$ cat config.mk
export PLATFORM = asap7
export DESIGN_NAME = sprite_fetch_mc
export DESIGN_NICKNAME = d
export VERILOG_FILES = /design/src/rtl/sprite_pkg.sv /design/src/rtl/rr_pick2.sv /design/src/rtl/sprite_rom_dp.sv /design/src/rtl/sprite_fetch_mc.sv
export SDC_FILE = /design/constraint.sdc
export NUM_CORES = 1
export LEC_CHECK = 0
export BUFFER_PORTS_ARGS = -buffer_cell BUFx2_ASAP7_75t_R
export CAP_MARGIN = 20
export CORE_ASPECT_RATIO = 0.7
export CORE_MARGIN = 1
export CORE_UTILIZATION = 40
export CORNER = TC
export CTS_CLUSTER_SIZE = 28
export DETAILED_ROUTE_END_ITERATION = 8
export PLACE_DENSITY = 0.7
export SYNTH_ARGS = -nofsm -noshare
export SYNTH_HDL_FRONTEND = slang
export SYNTH_SLANG_ARGS = --single-unit
$ cat constraint.sdc
# times in ps, capacitances in fF
create_clock -name clk -period 390 [get_ports clk]
set_input_delay 58.5 -clock clk [delete_from_list [all_inputs] [get_ports clk]]
set_output_delay 58.5 -clock clk [all_outputs]
set_load 3 [all_outputs]
$ cat src/rtl/sprite_pkg.sv
// Shared constants and helpers for the sprite fetch path.
// Defaults mirror the standard 32x32 sprite sheet with magenta-key transparency.
package sprite_pkg;
    localparam int SPR_W_DEF = 32;
    localparam int SPR_H_DEF = 32;
    localparam int SPR_SIZE = SPR_W_DEF * SPR_H_DEF;
    localparam int LATENCY = 3;
    localparam logic [15:0] TRANSP_KEY_DEF = 16'hF81F;

    function automatic int ch_lsb(input int ch, input int width);
        return ch * width;
    endfunction
endpackage

$ cat src/rtl/rr_pick2.sv
// Round-robin picker returning up to two distinct winners, scanning upward from ptr.
// Purely combinational; a channel never wins both slots.
module rr_pick2 #(
    parameter int NUM_CH = 4,
    parameter int PW = $clog2(NUM_CH)
) (
    input  logic [NUM_CH-1:0] req,
    input  logic [PW-1:0]     ptr,
    output logic [PW-1:0]     gnt_a,
    output logic              gnt_a_valid,
    output logic [PW-1:0]     gnt_b,
    output logic              gnt_b_valid
);
    always_comb begin
        int idx;
        gnt_a = '0;
        gnt_a_valid = 1'b0;
        gnt_b = '0;
        gnt_b_valid = 1'b0;
        idx = 0;
        for (int i = 0; i < NUM_CH; i++) begin
            idx = int'(ptr) + i;
            if (idx >= NUM_CH)
                idx = idx - NUM_CH;
            if (req[idx]) begin
                if (!gnt_a_valid) begin
                    gnt_a = PW'(idx);
                    gnt_a_valid = 1'b1;
                end else if (!gnt_b_valid) begin
                    gnt_b = PW'(idx);
                    gnt_b_valid = 1'b1;
                end
            end
        end
    end
endmodule

$ cat src/rtl/sprite_rom_dp.sv
// Dual-port sprite ROM, one registered read per port per cycle, no stalls.
// Mask contents: word[a] = a, except one key-coloured pixel at 16'h0865.
module sprite_rom_dp #(
    parameter int DATA_WIDTH = 16,
    parameter int ADDR_WIDTH = 16,
    parameter logic [DATA_WIDTH-1:0] TRANSP_KEY = 16'hF81F
) (
    input  logic                  clk,
    input  logic [ADDR_WIDTH-1:0] addr_a,
    input  logic [ADDR_WIDTH-1:0] addr_b,
    output logic [DATA_WIDTH-1:0] q_a,
    output logic [DATA_WIDTH-1:0] q_b
);
    function automatic logic [DATA_WIDTH-1:0] rom_word(input logic [ADDR_WIDTH-1:0] a);
        if (a == ADDR_WIDTH'(16'h0865))
            return TRANSP_KEY;
        return DATA_WIDTH'(a);
    endfunction

    always_ff @(posedge clk) begin
        q_a <= rom_word(addr_a);
        q_b <= rom_word(addr_b);
    end
endmodule

$ cat src/rtl/sprite_fetch_mc.sv
// Multi-channel sprite pixel fetch: two round-robin grants per cycle onto a dual-port ROM.
// Fixed 3-cycle response latency, full throughput; responses cannot be stalled.
module sprite_fetch_mc
    import sprite_pkg::*;
#(
    parameter int DATA_WIDTH = 16,
    parameter int ADDR_WIDTH = 16,
    parameter int NUM_CH     = 4,
    parameter int SPR_W      = SPR_W_DEF,
    parameter int SPR_H      = SPR_H_DEF,
    parameter int ID_WIDTH   = 3,
    parameter logic [DATA_WIDTH-1:0] TRANSP_KEY = DATA_WIDTH'(TRANSP_KEY_DEF)
) (
    input  logic                         clk,
    input  logic                         reset,
    input  logic [NUM_CH-1:0]            req_valid,
    output logic [NUM_CH-1:0]            req_ready,
    input  logic [NUM_CH*ID_WIDTH-1:0]   req_id,
    input  logic [NUM_CH*8-1:0]          req_x,
    input  logic [NUM_CH*8-1:0]          req_y,
    output logic [NUM_CH-1:0]            rsp_valid,
    output logic [NUM_CH*DATA_WIDTH-1:0] rsp_data,
    output logic [NUM_CH-1:0]            rsp_transparent
);
    localparam int PW = $clog2(NUM_CH);
    localparam int SPR_SZ = SPR_W * SPR_H;

    logic [PW-1:0]         rr_ptr, gnt_a, gnt_b;
    logic                  gnt_a_valid, gnt_b_valid;
    logic [NUM_CH-1:0]     req_live;
    logic [ADDR_WIDTH-1:0] ch_addr [NUM_CH];
    logic [NUM_CH-1:0]     ch_oob;

    logic [ADDR_WIDTH-1:0] s1_addr_a, s1_addr_b;
    logic [PW-1:0]         s1_tag_a, s1_tag_b, s2_tag_a, s2_tag_b;
    logic                  s1_vld_a, s1_vld_b, s2_vld_a, s2_vld_b;
    logic                  s1_oob_a, s1_oob_b, s2_oob_a, s2_oob_b;
    logic [DATA_WIDTH-1:0] q_a, q_b, pix_a, pix_b;

    function automatic logic [PW-1:0] wrap_inc(input logic [PW-1:0] i);
        return (i == PW'(NUM_CH - 1)) ? '0 : i + 1'b1;
    endfunction

    // Grants are suppressed during reset so nothing is accepted into a squashed pipe.
    assign req_live = reset ? '0 : req_valid;

    rr_pick2 #(.NUM_CH(NUM_CH)) u_pick (
        .req         (req_live),
        .ptr         (rr_ptr),
        .gnt_a       (gnt_a),
        .gnt_a_valid (gnt_a_valid),
        .gnt_b       (gnt_b),
        .gnt_b_valid (gnt_b_valid)
    );

    always_comb begin
        req_ready = '0;
        if (gnt_a_valid)
            req_ready[gnt_a] = 1'b1;
        if (gnt_b_valid)
            req_ready[gnt_b] = 1'b1;
    end

    always_comb begin
        for (int c = 0; c < NUM_CH; c++) begin
            ch_oob[c] = (32'(req_x[ch_lsb(c, 8) +: 8]) >= 32'(SPR_W)) ||
                        (32'(req_y[ch_lsb(c, 8) +: 8]) >= 32'(SPR_H));
            ch_addr[c] = ch_oob[c] ? '0 :
                ADDR_WIDTH'(32'(req_id[ch_lsb(c, ID_WIDTH) +: ID_WIDTH]) * 32'(SPR_SZ) +
                            32'(req_y[ch_lsb(c, 8) +: 8]) * 32'(SPR_W) +
                            32'(req_x[ch_lsb(c, 8) +: 8]));
        end
    end

    always_ff @(posedge clk) begin
        if (reset) begin
            rr_ptr   <= '0;
            s1_vld_a <= 1'b0;
            s1_vld_b <= 1'b0;
            s2_vld_a <= 1'b0;
            s2_vld_b <= 1'b0;
        end else begin
            s1_vld_a <= gnt_a_valid;
            s1_vld_b <= gnt_b_valid;
            s2_vld_a <= s1_vld_a;
            s2_vld_b <= s1_vld_b;
            if (gnt_b_valid)
                rr_ptr <= wrap_inc(gnt_b);
            else if (gnt_a_valid)
                rr_ptr <= wrap_inc(gnt_a);
        end
    end

    always_ff @(posedge clk) begin
        s1_addr_a <= ch_addr[gnt_a];
        s1_addr_b <= ch_addr[gnt_b];
        s1_tag_a  <= gnt_a;
        s1_tag_b  <= gnt_b;
        s1_oob_a  <= ch_oob[gnt_a];
        s1_oob_b  <= ch_oob[gnt_b];
        s2_tag_a  <= s1_tag_a;
        s2_tag_b  <= s1_tag_b;
        s2_oob_a  <= s1_oob_a;
        s2_oob_b  <= s1_oob_b;
    end

    sprite_rom_dp #(
        .DATA_WIDTH (DATA_WIDTH),
        .ADDR_WIDTH (ADDR_WIDTH),
        .TRANSP_KEY (TRANSP_KEY)
    ) u_rom (
        .clk    (clk),
        .addr_a (s1_addr_a),
        .addr_b (s1_addr_b),
        .q_a    (q_a),
        .q_b    (q_b)
    );

    assign pix_a = s2_oob_a ? TRANSP_KEY : q_a;
    assign pix_b = s2_oob_b ? TRANSP_KEY : q_b;

    // Ports A and B always carry different channels, so the two writes never collide.
    always_ff @(posedge clk) begin
        if (reset) begin
            rsp_valid       <= '0;
            rsp_data        <= '0;
            rsp_transparent <= '0;
        end else begin
            rsp_valid <= '0;
            if (s2_vld_a) begin
                rsp_valid[s2_tag_a] <= 1'b1;
                rsp_data[ch_lsb(int'(s2_tag_a), DATA_WIDTH) +: DATA_WIDTH] <= pix_a;
                rsp_transparent[s2_tag_a] <= (pix_a == TRANSP_KEY);
            end
            if (s2_vld_b) begin
                rsp_valid[s2_tag_b] <= 1'b1;
                rsp_data[ch_lsb(int'(s2_tag_b), DATA_WIDTH) +: DATA_WIDTH] <= pix_b;
                rsp_transparent[s2_tag_b] <= (pix_b == TRANSP_KEY);
            end
        end
    end
endmodule

==> results of run 1 <==
==> logic make-up (layout without fill, tap and decap cells) <==
logic type / Yosys count / after routing / synth area share (%)
compound gates: 278 / 279 / 28.3
simple gates: 246 / 246 / 20.2
buf+inv: 214 / 420 / 10.2
flops: 144 / 144 / 37.8
fa+ha+maj: 12 / 12 / 1.94
xor+xnor: 11 / 11 / 1.59
==> worst max-delay path, cell delays in order, from the launching register on <==
cell	delay, ps
DFFHQNx1	58
BUFx6f	26
AND2x4	19
AO21x2	30
BUFx3	21
AO22x2	30
AND3x1	21
OR3x2	41
BUFx3	23
AOI211x1	21
OR2x2	28
BUFx6f	17
==> path summary, 6_finish.rpt <==
| kind | endpoint | cells after the start |
|---|---|---|
| setup / recovery | req_ready[2] | 11 |
| hold reg to reg | s2_tag_b[1] | 1 |
| setup reg to reg | s1_addr_b[11] | 14 |
| hold / removal | s1_addr_a[12] | 2 |
==> cells in the mapped netlist <==
library cell / instances / share of area (%)
AND5x1: 2 / 0.21
AND3x1: 45 / 3.5
AO211x2: 2 / 0.42
AOI22x1: 5 / 0.66
AND4x1: 4 / 0.37
MAJx2: 4 / 0.47
OR5x1: 3 / 0.31
OA31x2: 3 / 0.59
OA21x2: 43 / 4.0
AO21x1: 74 / 5.8
AND4x2: 1 / 0.10
BUFx2: 47 / 3.1
AOI21x1: 17 / 1.8
DFFHQNx1: 144 / 38
OR3x2: 1 / 0.092
XOR2x2: 4 / 0.58
NAND2x1: 38 / 3.0
NAND3x1: 2 / 0.29
INVx3: 1 / 0.066
XNOR2x2: 7 / 1.0
AO21x2: 1 / 0.092
OA211x2: 60 / 6.3
BUFx6f: 2 / 0.26
AO22x2: 1 / 0.13
AOI211x1: 3 / 0.47
OR2x2: 49 / 3.9
NOR2x1: 35 / 2.8
BUFx3: 4 / 0.31
NOR3x1: 5 / 0.72
AND2x2: 32 / 2.5
AO31x2: 1 / 0.21
BUFx4f: 2 / 0.21
INVx2: 2 / 0.10
OA22x2: 1 / 0.13
FAx1: 8 / 1.5
INVx1: 156 / 6.1
AO22x1: 3 / 0.35
OR3x1: 20 / 1.6
OAI21x1: 5 / 0.52
AO33x2: 12 / 1.6
AO221x1: 14 / 1.8
OR4x1: 9 / 0.83
AO32x1: 33 / 3.5
==> registers in the layout (all words and copies together) (netlist names), 2 cells and up <==
name / cells
s2_tag_b: 2
rr_ptr: 2
u_rom.q_a: 14
s1_tag_b: 2
s1_addr_a: 13
u_rom.q_b: 14
s1_tag_a: 2
s2_tag_a: 2
rsp_data: 64
rsp_valid: 4
rsp_transparent: 4
s1_addr_b: 13
==> report_power, final <==
part	leakage [nW]	internal [mW]	switching [mW]
sequential	31.8	0.564	0.0472
combinational	97.0	0.383	0.370
clock	7.79	0.246	0.193
total	137	1.19	0.610
==> through the flow <==
stage / hold WS (ps) / utilization [%] / setup slack [ps]
after floorplan: 42.4 / - / -15.4
after global placement: 42.4 / 46.4 / -10.9
after detailed placement: 43.1 / 46.4 / -14.9
after CTS: 1.91 / 49.1 / -88.2
after global routing: 0.402 / 49.5 / -106
final: 6.11 / 49.5 / -90.2
==> layout make-up <==
cell class                 instances  share of cell area (%)
multi-input combinational        548                    43.1
sequential                       144                    31.0
timing repair buffer             229                    14.0
inverter                         159                    5.18
clock buffer                      22                    3.22
tap                              102                    2.20
clock inverter                    10                    1.25
==> routing by layer <==
metal / GRT usage (%) / part of all wire [%]
M7: 0 / 0
M6: 0 / 0.035
M5: 2.30 / 3.3
M4: 4.37 / 15
M3: 16.9 / 42
M2: 23.7 / 40
==> repair_timing <==
item | 4_1_cts | 5_1_grt
resized for setup | 15 | 13
setup buffers | 9 | 2
pin swaps | 19 | 24
endpoints found under the setup margin | 29 | 32
gates cloned | 0 | 2
==> placed cells by master (no fill, tap or decap), types with 17 or more instances in the layout <==
master,count
INVx1,156
BUFx2,153
DFFHQNx1,144
AO21x1,72
OA211x2,61
BUFx3,56
OR2x2,49
OA21x2,43
AND3x1,42
NAND2x1,38
NOR2x1,35
AO32x1,33
AND2x2,29
OR3x1,20
BUFx6f,18
AOI21x1,17
BUFx10,17
==> impl_metrics.yaml, run 1 <==
run_status:
  status: "complete, but fails checks"
  violations: "negative setup slack"
die:
  die_y_um: 15.9
  dieArea_um2: 349
  ios: 158
  fp-row-count: 51
  start_util_pct: 40.6
  core_area_um2: 274
  die_w_um: 21.9
timing:
  tns_ps: -582
  clock_skew_ps: 6.31
  period_share_pct: 123
  final_max_slew_viol_count: 0
  final-hold-violation-count: 0
  fin_crit_ps: 480
  max_freq_mhz: 2080
  tightestPinTransition_ps: 196
  relSlewSlack_pct: 38.7
  layout_setup_ws_ps: -90.2
  rsz0062_at_grt: "true"
  setup_viol: 20
placed_design:
  gp_congestion: 0.585
  place_area_um2: 127
  port_buffers: 157
  placedCellCount: 1169
  dp_hpwl_um: 2130
final_layout:
  nFillCells: 1327
  postLayoutCellArea_um2: 135
  areaGrowthSynthToFinish_pct: 21.8
  layout-drive-gt1-share_pct: 44.4
  multi_input_area_um2: 58.4
  regArea_um2: 42.0
  nets: 1189
  fin_cells: 1214
  n_antenna_cell: 0
clocking:
  insertion_delay_ps: 85
  cts_tree: "done"
  htreeDepth: 4
  cts_hold_buffers: 0
  path_clk_slew_ps: 16
  cts.sinks: 144
  clock_path_buffers: 2
  cts_made_buffers: 17
  root_buffer: "BUFx4"
synthesis:
  synth_cell_types: 43
  synth_warnings: 1
  syn-num-nets: 995
  syn-cell-area_um2: 111
  syn_area_per_cell_um2: 0.123
  synthCells: 905
  ys_seq_elements: 144
  ys_seq_area_share_pct: 37.8
critical_path:
  cp.required_ps: 332
  setup.worst_path.end_class: "primary output"
  cp-startpoint: "rr_ptr[0]"
  timing.rr.start: "rr_ptr[0]"
  cp-start-kind: "flop"
  crit_type: "flop to primary output"
  worst-path-max-fanout: 5
  r2r_setup_slack_ps: -23
  arrival_ps: 422
global_route:
  grt_first_pass_wirelength_um: 4250
  grt_max_degree: 43
  grt_overflow: 0
  first_global_vias: 8086
  grtUsageTotal_pct: 9.65
power:
  peakVddDrop_mv: 4.01
  p_total_mw: 1.80
  p_leak_nw: 137
  power.density_mw_per_mm2: 13300
detailed_routing:
  via_per_inst: 7.62
  post_drt_wl_per_cell_um: 2.36
  drt-m2-wl_um: 1140
  ant_nets: 0
  wl_m4_um: 419
  drc: 0
  drt_pass1_iterations: 4
  num_vias: 9251
  routed_wl_um: 2870
  m3_length_um: 1210
  drt_iter0_markers: 297
job:
  drv_cap: 0
hold_path:
  hold_path.class: "primary input to flop"
  min_from: "req_id[2]"
Power figures use the tool's default switching activity.
==> run 2, diff against run 1 <==
--- a/config.mk
+++ b/config.mk
@@ -14,6 +14,7 @@
 export CTS_CLUSTER_SIZE = 28
 export DETAILED_ROUTE_END_ITERATION = 8
 export PLACE_DENSITY = 0.7
+export SKIP_CTS_REPAIR_TIMING = 1
 export SYNTH_ARGS = -nofsm -noshare
 export SYNTH_HDL_FRONTEND = slang
 export SYNTH_SLANG_ARGS = --single-unit
==> run 2 against run 1 <==
  * The flow still finishes with violations (negative setup slack)
  * Flip-flop and latch count is the same
  * Sequential share of layout area barely moved
  * Critical endpoint unchanged
  * Largest power group unchanged
  * Wire length decreased by 1.2%
  * Largest cell class unchanged
==> impl_metrics.yaml, run 2 (synthesis gave the netlist of run 1 again) <==
critical_path:
  crit_type: "flop to primary output"
  setup.worst_path.end_class: "primary output"
  cp.required_ps: 332
  r2r_setup_slack_ps: -11
  crit_chain: "BUFx6f > AND2x4 > AO21x2 > BUFx3 > AO22x2 > AND3x1 > OR3x2 > BUFx3 > AOI211x1 > OR2x2 > BUFx6f"
  timing.rr.start: "rr_ptr[0]"
  cp-startpoint: "rr_ptr[0]"
  arrival_ps: 424
  cp-start-kind: "flop"
  worst-path-max-fanout: 5
  worst-r2r-cell-count: 11
  max_stage_delay_ps: 58
  cp_slowest_cell: "DFFHQNx1"
  reg2reg_to: "s1_addr_b[8]"
  crit_end: "req_ready[2]"
die:
  core_area_um2: 274
  fp-row-count: 51
  die_w_um: 21.9
  dieArea_um2: 349
  ios: 158
  start_util_pct: 40.6
  die_y_um: 15.9
run_status:
  status: "complete, but fails checks"
  violations: "negative setup slack"
power:
  peakVddDrop_mv: 3.92
  power.density_mw_per_mm2: 13300
  p_total_mw: 1.81
  p_leak_nw: 137
global_route:
  first_global_vias: 8026
  grtUsageTotal_pct: 9.59
  grt_first_pass_wirelength_um: 4220
  grt_max_degree: 43
  grt_overflow: 0
timing:
  max_freq_mhz: 2070
  layout_setup_ws_ps: -92.8
  final_max_slew_viol_count: 0
  final-hold-violation-count: 0
  tightestPinTransition_ps: 196
  period_share_pct: 124
  clock_skew_ps: 6.10
  tns_ps: -454
  rsz0062_at_grt: "true"
  fin_crit_ps: 483
  setup_viol: 25
  relSlewSlack_pct: 38.7
job:
  drv_cap: 0
detailed_routing:
  m3_length_um: 1190
  wl_m4_um: 440
  post_drt_wl_per_cell_um: 2.33
  ant_nets: 0
  via_per_inst: 7.51
  drt_iter0_markers: 299
  num_vias: 9145
  routed_wl_um: 2830
  drc: 0
  drt-m2-wl_um: 1100
  drt_pass1_iterations: 5
clocking:
  root_buffer: "BUFx4"
  cts_tree: "done"
  htreeDepth: 4
  path_clk_slew_ps: 16
  cts.sinks: 144
  insertion_delay_ps: 85
  cts_made_buffers: 17
  clock_path_buffers: 2
final_layout:
  n_antenna_cell: 0
  final_common_cell: "INVx1"
  nets: 1192
  layout-drive-gt1-share_pct: 44.6
  top_regs: "rsp_data (64), u_rom.q_a (14), u_rom.q_b (14)"
  nFillCells: 1336
  layout_common_cells: "INVx1 (156), BUFx2 (153), DFFHQNx1 (144)"
  largest-register: "rsp_data"
  areaGrowthSynthToFinish_pct: 22.0
  largest_register_ffs: 64
placed_design:
  port_buffers: 157
  gp_congestion: 0.585
  dp_hpwl_um: 2130
hold_path:
  hold_path.class: "primary input to flop"
[run 2: changes by cell type in the layout (fill, tap and decap cells not counted), sizes merged]
cell   change
BUF        +4
OA211      -1
[run 2: report_power, final]
group | total, mW | internal, mW | switching, mW
clock network | 0.438 | 0.246 | 0.193
logic | 0.760 | 0.390 | 0.370
registers | 0.611 | 0.564 | 0.0473
[run 2: metal layers]
layer	share of wire [%]	global-route usage, %	vias up
M3	42	16.7	825
M1	-	-	3498
M7	0	0	-
M5	3.5	2.30	2
M6	0	0	0
M4	16	4.38	113
M2	39	23.7	4707
[run 2: how the worst min path moves through the flow]
stage           startpoint       endpoint  slack, ps  cells after the start
3_3_place_gp      s1_oob_b       s2_oob_b         42                      1
3_5_place_dp   s1_tag_a[1]    s2_tag_a[1]         43                      1
4_1_cts          req_id[2]  s1_addr_a[12]          2                      2
2_1_floorplan     s1_oob_a       s2_oob_a         42                      1
5_1_grt          req_id[2]  s1_addr_a[12]        0.4                      2
6_report         req_id[2]  s1_addr_a[12]          5                      2
[run 2: per-stage QoR]
stage | hold slack (ps) | instance area, um2 | setup slack (ps) | util (%) | cells
2_1_floorplan | 42.4 | 111 | -15.4 | - | 905
3_3_place_gp | 42.4 | 127 | -10.9 | 46.4 | 1169
3_5_place_dp | 43.1 | 127 | -14.9 | 46.4 | 1169
4_1_cts | 1.91 | 133 | -108 | 48.6 | 1201
5_1_grt | 0.418 | 136 | -106 | 49.5 | 1217
6_report | 5.19 | 136 | -92.8 | 49.5 | 1217
[run 2: worst max-delay path: cells and delay by family, from the launching register on]
family                 cells  cell delay [ps]
and+or+nand+nor            4              107
DFF                        1               58
buffers and inverters      4               87
AOI/OAI and AO/OA          3               85
[run 2: area by class of cell]
cell class                      count  area (um2)  share of cell area (%)
Clock buffer                       22        4.36                    3.22
Clock inverter                     10        1.69                    1.25
Inverter                          159        7.01                    5.17
Multi-Input combinational cell    547        58.3                    43.0
Sequential cell                   144        42.0                    31.0
Tap cell                          102        2.97                    2.19
Timing Repair Buffer              233        19.3                    14.2
==> run 3, diff against run 2 <==
--- a/config.mk
+++ b/config.mk
@@ -9,11 +9,11 @@
 export CAP_MARGIN = 20
 export CORE_ASPECT_RATIO = 0.7
 export CORE_MARGIN = 1
-export CORE_UTILIZATION = 40
+export CORE_UTILIZATION = 51
 export CORNER = TC
 export CTS_CLUSTER_SIZE = 28
 export DETAILED_ROUTE_END_ITERATION = 8
-export PLACE_DENSITY = 0.7
+export PLACE_DENSITY = 0.84
 export SKIP_CTS_REPAIR_TIMING = 1
 export SYNTH_ARGS = -nofsm -noshare
 export SYNTH_HDL_FRONTEND = slang
==> run 3 against run 2 <==
  * The flow still finishes with violations (negative setup slack)
  * Wire length down 2.3%
  * Die area down 19%
  * Sequential share of layout area up 0.40 points
  * Critical path depth down 2
  * Cell area down 1.2%
  * Worst setup slack worse by 3.3 ps
  * Maximum frequency down 0.68%
==> impl_metrics.yaml, run 3 (synthesis gave the netlist of run 1 again) <==
die:
  dieArea_um2: 282
  ios: 158
  start_util_pct: 51.9
  die_w_um: 19.6
  fp-row-count: 45
  core_area_um2: 214
  die_y_um: 14.3
critical_path:
  r2r_setup_slack_ps: -17
  cp-start-kind: "flop"
  arrival_ps: 428
  reg2reg_to: "s1_addr_b[8]"
  setup.worst_path.end_class: "primary output"
  crit_type: "flop to primary output"
  worst-path-max-fanout: 6
  cp.required_ps: 332
  worst-r2r-cell-count: 12
  timing.rr.start: "rr_ptr[0]"
timing:
  relSlewSlack_pct: 42.8
  tns_ps: -513
  final_max_slew_viol_count: 0
  tightestPinTransition_ps: 183
  hold_ws_ps: 5.19
  setup_viol: 20
  clock_skew_ps: 6.14
  period_share_pct: 125
  max_freq_mhz: 2060
  layout_setup_ws_ps: -96.1
  fin_crit_ps: 486
  rsz0062_at_grt: "true"
  final-hold-violation-count: 0
final_layout:
  fin_cells: 1188
  final_common_cell: "INVx1"
  nets: 1175
  largest_register_ffs: 64
  largest-register: "rsp_data"
  layout-drive-gt1-share_pct: 43.7
  areaGrowthSynthToFinish_pct: 20.5
  layout_common_cells: "INVx1 (156), BUFx2 (155), DFFHQNx1 (143)"
  n_antenna_cell: 0
  fin_util_pct: 62.6
  postLayoutCellArea_um2: 134
  top_regs: "rsp_data (64), u_rom.q_a (14), u_rom.q_b (14)"
clocking:
  root_buffer: "BUFx4"
  clock_path_buffers: 2
  cts_tree: "done"
  htreeDepth: 4
  path_clk_slew_ps: 16
  cts.sinks: 144
  insertion_delay_ps: 85
  cts_made_buffers: 17
global_route:
  grt_first_pass_wirelength_um: 4130
  grtUsageTotal_pct: 11.5
  first_global_vias: 8233
  grt_overflow: 0
  grt_max_degree: 43
detailed_routing:
  drt_iter0_markers: 328
  ant_nets: 0
  drt_pass1_iterations: 6
  routed_wl_um: 2770
  post_drt_wl_per_cell_um: 2.33
  drc: 0
  num_vias: 9241
  via_per_inst: 7.78
placed_design:
  place_area_um2: 126
  placedCellCount: 1147
  dp_hpwl_um: 2050
  gp_congestion: 0.597
  port_buffers: 157
  dp_slack_ps: -10.3
hold_path:
  min_path_cells: 2
  min_from: "req_id[5]"
  hold_end: "s1_addr_a[12]"
  hold_path.class: "primary input to flop"
power:
  power.density_mw_per_mm2: 13400
  p_total_mw: 1.80
  peakVddDrop_mv: 5.23
  p_leak_nw: 134
run_status:
  violations: "negative setup slack"
  status: "complete, but fails checks"
job:
  drv_cap: 0
## run 3: cell types whose count changed in the layout (fill, tap and decap cells not counted), sizes merged
cell     before  now
CKINVDC       3    4
BUF         255  237
AOI22         5    6
INV         166  165
## run 3: metal layers
metal	global-route usage, %	up-vias	routed length [um]
M7	0	-	0
M6	0	0	3
M5	2.28	2	83
M4	5.88	132	501
M3	21.2	915	1220
M2	26.9	4726	957
M1	-	3466	-
## run 3: cell type report
class	count	area (um2)
Fill cell	1045	80.0
Multi-Input combinational cell	548	58.3
Sequential cell	144	42.0
Timing Repair Buffer	215	17.3
Inverter	159	7.01
Clock buffer	22	4.72
Tap cell	90	2.62
Clock inverter	10	1.85
## run 3: worst max-delay path: stages (launching register included)
cell      delay (ps)
DFFHQNx2          76
INVx1             23
AND4x2            45
AOI211x1          27
AND2x2            37
OR3x2             41
BUFx3             24
AOI211x1          23
OR2x2             28
BUFx6f            17
## run 3: worst max-delay path by stage
stage / startpoint / end / slack, ps / cells past startpoint
2_1_floorplan: rr_ptr[0] / req_ready[0] / -15 / 9
3_3_place_gp: reset / req_ready[2] / -3 / 10
3_5_place_dp: rr_ptr[0] / req_ready[2] / -10 / 10
4_1_cts: rr_ptr[0] / req_ready[2] / -101 / 10
5_1_grt: rr_ptr[1] / req_ready[2] / -103 / 9
6_report: rr_ptr[1] / req_ready[2] / -96 / 9
## run 3: report_power, final
part           switching, mW  internal [mW]  total, mW  leakage [nW]
sequential            0.0461          0.564      0.610          31.8
combinational          0.369          0.360      0.729          93.9
clock                  0.188          0.269      0.457          8.37
total                  0.603           1.19       1.80           134
